## config.mk

```make
export PLATFORM = asap7
export DESIGN_NAME = fifo_n_entry
export DESIGN_NICKNAME = d
export VERILOG_FILES = /design/src/rtl/fifo_n_entry.sv
export SDC_FILE = /design/constraint.sdc
export NUM_CORES = 2
export LEC_CHECK = 0
export ABC_AREA = 1
export BUFFER_PORTS_ARGS = -buffer_cell BUFx2_ASAP7_75t_R
export CORE_MARGIN = 1
export CORE_UTILIZATION = 62
export CORNER = BC
export DETAILED_ROUTE_END_ITERATION = 6
export PLACE_DENSITY = 0.8
export SETUP_SLACK_MARGIN = 5.0
export SLEW_MARGIN = 25
export SYNTH_ARGS = -nofsm -noshare
export SYNTH_HDL_FRONTEND = slang
export SYNTH_SLANG_ARGS = --single-unit
```

## constraint.sdc

```tcl
# times in ps, capacitances in fF
create_clock -name clk -period 517 [get_ports clk]
set_clock_uncertainty 5 [all_clocks]
set_input_delay 51.7 -clock clk [delete_from_list [all_inputs] [get_ports clk]]
set_output_delay 51.7 -clock clk [all_outputs]
set_load 5 [all_outputs]
```

## src/rtl/fifo_n_entry.sv

```systemverilog
// fifo_n_entry: multi-channel ingress FIFO.
// NUM_CH independent circular buffers feed one look-ahead output register.
// Arbitration is either max-occupancy or round-robin, selectable per cycle.
// Each channel reports a full flag, and HFULL flags any channel at or above
// HFULL_TH. DO_CH tags the channel that DO came from.
module fifo_n_entry #(
   parameter int DATA_SIZE     = 49,
   parameter int FIFO_SIZE     = 8,
   parameter int FIFO_ADDR_LEN = 3,
   parameter int NUM_CH        = 4,
   parameter int CH_ADDR_LEN   = 2,
   parameter int HFULL_TH      = 4
) (
   input  logic                          clk,
   input  logic                          rst,
   input  logic                          DEQ,
   input  logic                          MODE,
   input  logic [NUM_CH-1:0]             ENQ,
   input  logic [NUM_CH*DATA_SIZE-1:0]   DI,
   output logic                          EMPTY,
   output logic                          FULL,
   output logic                          HFULL,
   output logic [NUM_CH-1:0]             CH_FULL,
   output logic [DATA_SIZE-1:0]          DO,
   output logic [CH_ADDR_LEN-1:0]        DO_CH
);

   localparam logic [FIFO_ADDR_LEN:0]   CNT_FULL = (FIFO_ADDR_LEN+1)'(FIFO_SIZE);
   localparam logic [FIFO_ADDR_LEN:0]   CNT_HALF = (FIFO_ADDR_LEN+1)'(HFULL_TH);
   localparam logic [FIFO_ADDR_LEN:0]   CNT_ONE  = (FIFO_ADDR_LEN+1)'(1);
   localparam logic [FIFO_ADDR_LEN-1:0] PTR_ONE  = FIFO_ADDR_LEN'(1);
   localparam logic [CH_ADDR_LEN-1:0]   RR_INIT  = CH_ADDR_LEN'(NUM_CH-1);
   localparam logic [NUM_CH-1:0]        CH_ONE   = NUM_CH'(1);

   // Per-channel views gathered from the generate blocks.
   logic [NUM_CH-1:0][FIFO_ADDR_LEN:0] count;
   logic [NUM_CH-1:0][DATA_SIZE-1:0]   head;
   logic [NUM_CH-1:0]                  nonzero;
   logic [NUM_CH-1:0]                  push;
   logic [NUM_CH-1:0]                  pop;
   logic [NUM_CH-1:0]                  half;

   // Output stage and arbitration state.
   logic                               empty_reg;
   logic [DATA_SIZE-1:0]               do_reg;
   logic [CH_ADDR_LEN-1:0]             do_ch_reg;
   logic [CH_ADDR_LEN-1:0]             rr_ptr_reg;

   // Arbitration results.
   logic                               ld;
   logic                               any_ready;
   logic [CH_ADDR_LEN-1:0]             sel_max;
   logic [CH_ADDR_LEN-1:0]             sel_rr;
   logic [CH_ADDR_LEN-1:0]             sel;
   logic [FIFO_ADDR_LEN:0]             best_cnt;
   logic                               rr_found;
   logic [CH_ADDR_LEN-1:0]             rr_idx;

   genvar gi;
   generate
      for (gi = 0; gi < NUM_CH; gi++) begin : g_ch
         logic [DATA_SIZE-1:0]     mem [FIFO_SIZE];
         logic [FIFO_ADDR_LEN-1:0] wr_ptr_reg;
         logic [FIFO_ADDR_LEN-1:0] rd_ptr_reg;
         logic [FIFO_ADDR_LEN:0]   count_reg;

         // Full test uses the registered count, so a same-cycle pop never
         // lets a write into a full channel.
         assign CH_FULL[gi] = (count_reg == CNT_FULL);
         assign half[gi]    = (count_reg >= CNT_HALF);
         assign push[gi]    = ENQ[gi] & ~CH_FULL[gi];
         assign nonzero[gi] = |count_reg;
         assign count[gi]   = count_reg;
         assign head[gi]    = mem[rd_ptr_reg];

         // Payload storage; no reset so it maps onto plain RAM.
         always_ff @(posedge clk) begin
            if (push[gi]) begin
               mem[wr_ptr_reg] <= DI[gi*DATA_SIZE +: DATA_SIZE];
            end
         end

         // Pointers wrap naturally at FIFO_SIZE; count tracks push/pop.
         always_ff @(posedge clk or posedge rst) begin
            if (rst) begin
               wr_ptr_reg <= '0;
               rd_ptr_reg <= '0;
               count_reg  <= '0;
            end else begin
               if (push[gi]) begin
                  wr_ptr_reg <= wr_ptr_reg + PTR_ONE;
               end
               if (pop[gi]) begin
                  rd_ptr_reg <= rd_ptr_reg + PTR_ONE;
               end
               case ({push[gi], pop[gi]})
                  2'b10:   count_reg <= count_reg + CNT_ONE;
                  2'b01:   count_reg <= count_reg - CNT_ONE;
                  default: count_reg <= count_reg;
               endcase
            end
         end
      end
   endgenerate

   // Max-occupancy pick: strict greater-than keeps ties on the lowest index.
   always_comb begin
      sel_max  = '0;
      best_cnt = count[0];
      for (int i = 1; i < NUM_CH; i++) begin
         if (count[i] > best_cnt) begin
            best_cnt = count[i];
            sel_max  = CH_ADDR_LEN'(i);
         end
      end
   end

   // Round-robin pick: first nonempty channel after the last one served.
   always_comb begin
      sel_rr   = '0;
      rr_found = 1'b0;
      rr_idx   = '0;
      for (int k = 1; k <= NUM_CH; k++) begin
         rr_idx = CH_ADDR_LEN'((int'(rr_ptr_reg) + k) % NUM_CH);
         if (!rr_found && nonzero[rr_idx]) begin
            rr_found = 1'b1;
            sel_rr   = rr_idx;
         end
      end
   end

   // Load decision and the one-hot pop toward the channel buffers.
   always_comb begin
      any_ready = |nonzero;
      sel       = MODE ? sel_rr : sel_max;
      ld        = empty_reg | DEQ;
      pop       = '0;
      if (ld && any_ready) begin
         pop = CH_ONE << sel;
      end
   end

   // Look-ahead output register: refilled whenever it is empty or consumed.
   always_ff @(posedge clk or posedge rst) begin
      if (rst) begin
         empty_reg  <= 1'b1;
         do_reg     <= '0;
         do_ch_reg  <= '0;
         rr_ptr_reg <= RR_INIT;
      end else if (ld) begin
         if (any_ready) begin
            do_reg     <= head[sel];
            do_ch_reg  <= sel;
            empty_reg  <= 1'b0;
            rr_ptr_reg <= sel;
         end else begin
            empty_reg  <= 1'b1;
         end
      end
   end

   assign EMPTY = empty_reg;
   assign DO    = do_reg;
   assign DO_CH = do_ch_reg;
   assign FULL  = |CH_FULL;
   assign HFULL = |half;

endmodule

```

==> Implementation_results.wiki <==
{| class="wikitable"
! Metric !! Value
|-
| Count of buffers inserted at the top-level ports || between 200 and 300
|-
| Standby leakage power || 0.684 uW
|-
| Routability-driven placement congestion ratio || between 0.6 and 0.7
|-
| Main synth FF type || DFFHQNx1
|-
| Number of levels in the clock H-tree || 3
|-
| Req. time, crit path || 579 ps
|-
| Number of endpoints failing setup at the final stage || 0
|-
| Post_cts resized || 0
|-
| Min cycle time layout || 474 ps
|-
| Unrepaired setup endpoints after global routing || no
|-
| M2 routed wirelength after detailed routing || 8970 um
|-
| Worst-path cell chain || INVx2, NAND2x1, AOI21x1, INVx2, OAI21x1, NOR2x2, NOR2x1, AO21x2, INVx2, OAI21x1, NAND2x1, NAND2x1, AOI21x1, OAI21x1, NAND3x1, NOR2x2, FAx1, INVx1, AOI21x1, NOR3x1, NOR2x1
|-
| Violation count after the first detailed-route iteration || 1687
|-
| Total Nets Final || 9738
|-
| Total via count in the routed design || roughly 80000
|-
| Number of different library cells in the post-synthesis netlist || 36
|-
| Ys Warns || 1
|-
| Fin. max-slew vios || 0
|-
| Root Driver || BUFx16f
|-
| Antenna diode count || 0
|-
| Number of remaining DRC errors || 0
|-
| Via-to-Cell Ratio || 7.95
|-
| Kind of end point of the critical path || flop
|-
| Library cell with the largest summed area after synthesis || DFFHQNx1
|-
| DRT Pass-1 Iters || 4
|-
| Clock sink count || 1662
|-
| Worst Tran Pin Value || around 230 ps
|-
| CTS clock-pin slew for the worst setup and hold paths || 20 ps
|-
| Clock tree from TritonCTS || done
|-
| Highest-count cells in the layout ignoring fill and taps || DFFHQNx1, INVx1, NOR2x1, AO21x1, OA21x2
|-
| Cell area after synthesis || 1140 um^2
|-
| Worst slew margin relative to its limit || a little over a quarter
|-
| GR Overflow Total || 0
|-
| First-pass GRT wire length || 40000 um
|-
| Largest fanout on the critical path || 7
|-
| Power density normalized to cell area || 22900 nW/um^2
|-
| Uppermost signal routing layer after detailed routing || M7
|-
| M4 WL post-DR || 3680 um
|-
| Launch instance of the worst register-to-register path || g_ch[1].count_reg[2]$_DFFE_PP0P_
|-
| Fraction of layout cells with a size suffix above 1 || 23.4%
|-
| Share of the yosys chip area belonging to registers || 43.4%
|-
| Average detailed-routed wire length per instance || approximately 2.7 um
|-
| Internal reg-to-reg setup slack || 43 ps
|-
| Global routing usage summed across all routing layers || 15.8%
|-
| Routed wire length on M3 || about 14000 um
|-
| WL final || 27100 um
|-
| Arrival @ worst endpoint || 536 ps
|-
| Remaining antenna violation count || 0
|-
| Total half-perimeter wirelength after legalization and detailed placement || 17300 um
|-
| Die boundary width || around 45 um
|-
| Reg-to-reg endpoint || g_ch[0].count_reg[2]$_DFFE_PP0P_
|-
| Status || finished, final reports clean
|-
| Mapped Cells || 9265
|-
| Num CTS Buffers || 82
|-
| Pin count of the biggest net entering global routing || 102
|-
| Post-cts hold buffer count || 315
|-
| Top cells by area in the synthesized netlist || DFFHQNx1, NOR2x1, OA21x2, AO21x1, INVx1
|-
| Worst Setup Start Kind || flop
|-
| Master of the slowest instance on the critical path || DFFASRHQNx1
|-
| Post-CTS Setup Bufs || 0
|-
| Area enclosed by the die boundary || 2010 um^2
|-
| Slowest cell delay on critical path || 67 ps
|-
| Capturing element of the worst setup path || g_ch[0].count_reg[2]$_DFFE_PP0P_
|-
| Fmax || 2.11 GHz
|-
| Post-synthesis to final-layout area growth || 6.62%
|-
| Critical Setup Path Class || reg -> reg
|-
| Max-cap violations || 0
|-
| Number of primary I/O pins || roughly 260
|-
| Tightest Hold Check Type || in -> reg
|-
| Syn_area_per_cell || 0.123 um^2
|-
| Worst hold-check slack || 12.4 ps
|-
| VDD IR max || 10400 uV
|-
| Fin. Hold Viols || 0
|-
| Worst-skew pair later-pin latency || 81 ps
|-
| Starting density of the core || between 60 and 70%
|-
| Leading cell type in the layout, fill and taps excluded || DFFHQNx1
|-
| Die outline height || 44.8 um
|-
| Number of cells on the worst reg-to-reg path || 21
|-
| Core Area || 1820 um^2
|-
| Max clock buf depth || 3
|-
| Vias in the first global route || 71300
|-
| Timing startpoint of the critical path || g_ch[1].count_reg[2]$_DFFE_PP0P_
|-
| Fin Setup TNS || 0 ps
|-
| Number of synthesized register bits || between 1500 and 2000
|-
| Portion of the clock cycle consumed by the worst path in the final layout || 91.7%
|-
| Core Rows || ~160
|-
| Async S/R FF share, synth || between 5 and 6%
|-
| Area fraction of the dominant cell type after synthesis || 40.3%
|-
| Flip-flop count of the largest register, all copies and words added || between 1500 and 2000
|}
## per-layer routing
layer | GRT usage (%) | up-vias
M1 | - | 30000
M2 | 35.5 | 43600
M3 | 33.7 | 5389
M4 | 3.89 | 484
M5 | 3.53 | 13
M6 | 0 | 2
M7 | 0.118 | -
## power breakdown
| part | internal (uW) | switching [uW] | leakage [uW] |
|---|---|---|---|
| sequential | 9020 | 1010 | 0.253 |
| clock | 2530 | 1730 | 0.0455 |
| combinational | 6020 | 7400 | 0.386 |
## Yosys cell counts, types with 2 or more instances
| master | n |
|---|---|
| FAx1 | 4 |
| XOR2x1 | 2 |
| BUFx3 | 2 |
| DFFHQNx1 | 1568 |
| AOI22x1 | 2 |
| BUFx4 | 2 |
| AND2x2 | 29 |
| BUFx2 | 600 |
| NOR2x2 | 5 |
| NOR3x1 | 2 |
| INVx3 | 4 |
| NOR2x1 | 1491 |
| AND4x1 | 4 |
| NAND2x1 | 441 |
| INVx2 | 9 |
| OAI21x1 | 50 |
| XOR2x2 | 29 |
| OR5x1 | 6 |
| OAI22x1 | 58 |
| INVx1 | 1522 |
| OR4x1 | 2 |
| AND3x1 | 10 |
| AO21x1 | 1403 |
| BUFx6f | 11 |
| OA21x2 | 1259 |
| DFFASRHQNx1 | 94 |
| NAND3x1 | 9 |
| AOI21x1 | 239 |
| NAND2x2 | 8 |
| AO22x1 | 394 |
## layout make-up
class                   count  area, um^2
inverters                1536        67.6
clock inverters            10       0.787
tie cells                  94        4.11
multi-input cells        5449         531
fillers                  9315         612
well taps                 396        11.5
repair buffers            705        58.0
flip-flops and latches   1662         493
clock buffers             142        44.6
## how the worst min path moves through the flow
stage                       start                            to  slack, ps  depth (start not counted)
2_1_floorplan  DO[25]$_DFFE_PP0P_            DO[25]$_DFFE_PP0P_         32                          1
3_3_place_gp    DO[8]$_DFFE_PP0P_             DO[8]$_DFFE_PP0P_         33                          1
3_5_place_dp   DO[25]$_DFFE_PP0P_            DO[25]$_DFFE_PP0P_         34                          1
4_1_cts                   DI[157]  g_ch[3].mem[4][10]$_DFFE_PP_        0.1                          4
5_1_grt                   DI[137]  g_ch[2].mem[4][39]$_DFFE_PP_          6                          4
6_report                  DI[137]  g_ch[2].mem[4][39]$_DFFE_PP_         12                          4
## worst max-delay path, delay by kind of cell (launching register included)
kind / cells / cell delay (ps)
compound gates: 7 / 140
simple gates: 9 / 156
fa+ha+maj: 1 / 34
buf+inv: 4 / 49
flops: 1 / 67
## kinds of logic after synthesis
| kind of cell | share of synthesized area (%) |
|---|---|
| compound gates | 30.4 |
| buf+inv | 10.0 |
| simple gates | 15.6 |
| flops | 43.4 |
| xor+xnor | 0.440 |
| fa+ha+maj | 0.0719 |
| other cells | 0.00385 |
## through the flow
stage | instance area [um^2] | setup slack, ps | total power [uW] | utilization, % | cells
final | 1210 | 42.8 | 27700 | 66.4 | 9994
after global routing | 1210 | 25.2 | 28400 | 66.4 | 9994
after CTS | 1210 | 50.9 | 27500 | 66.3 | 9988
after detailed placement | 1140 | 54.0 | 23200 | 62.6 | 9521
after global placement | 1140 | 63.4 | 23100 | 62.6 | 9521
after floorplan | 1140 | 99.9 | 21400 | - | 9358
No activity file was read; power rests on OpenSTA's default activity.
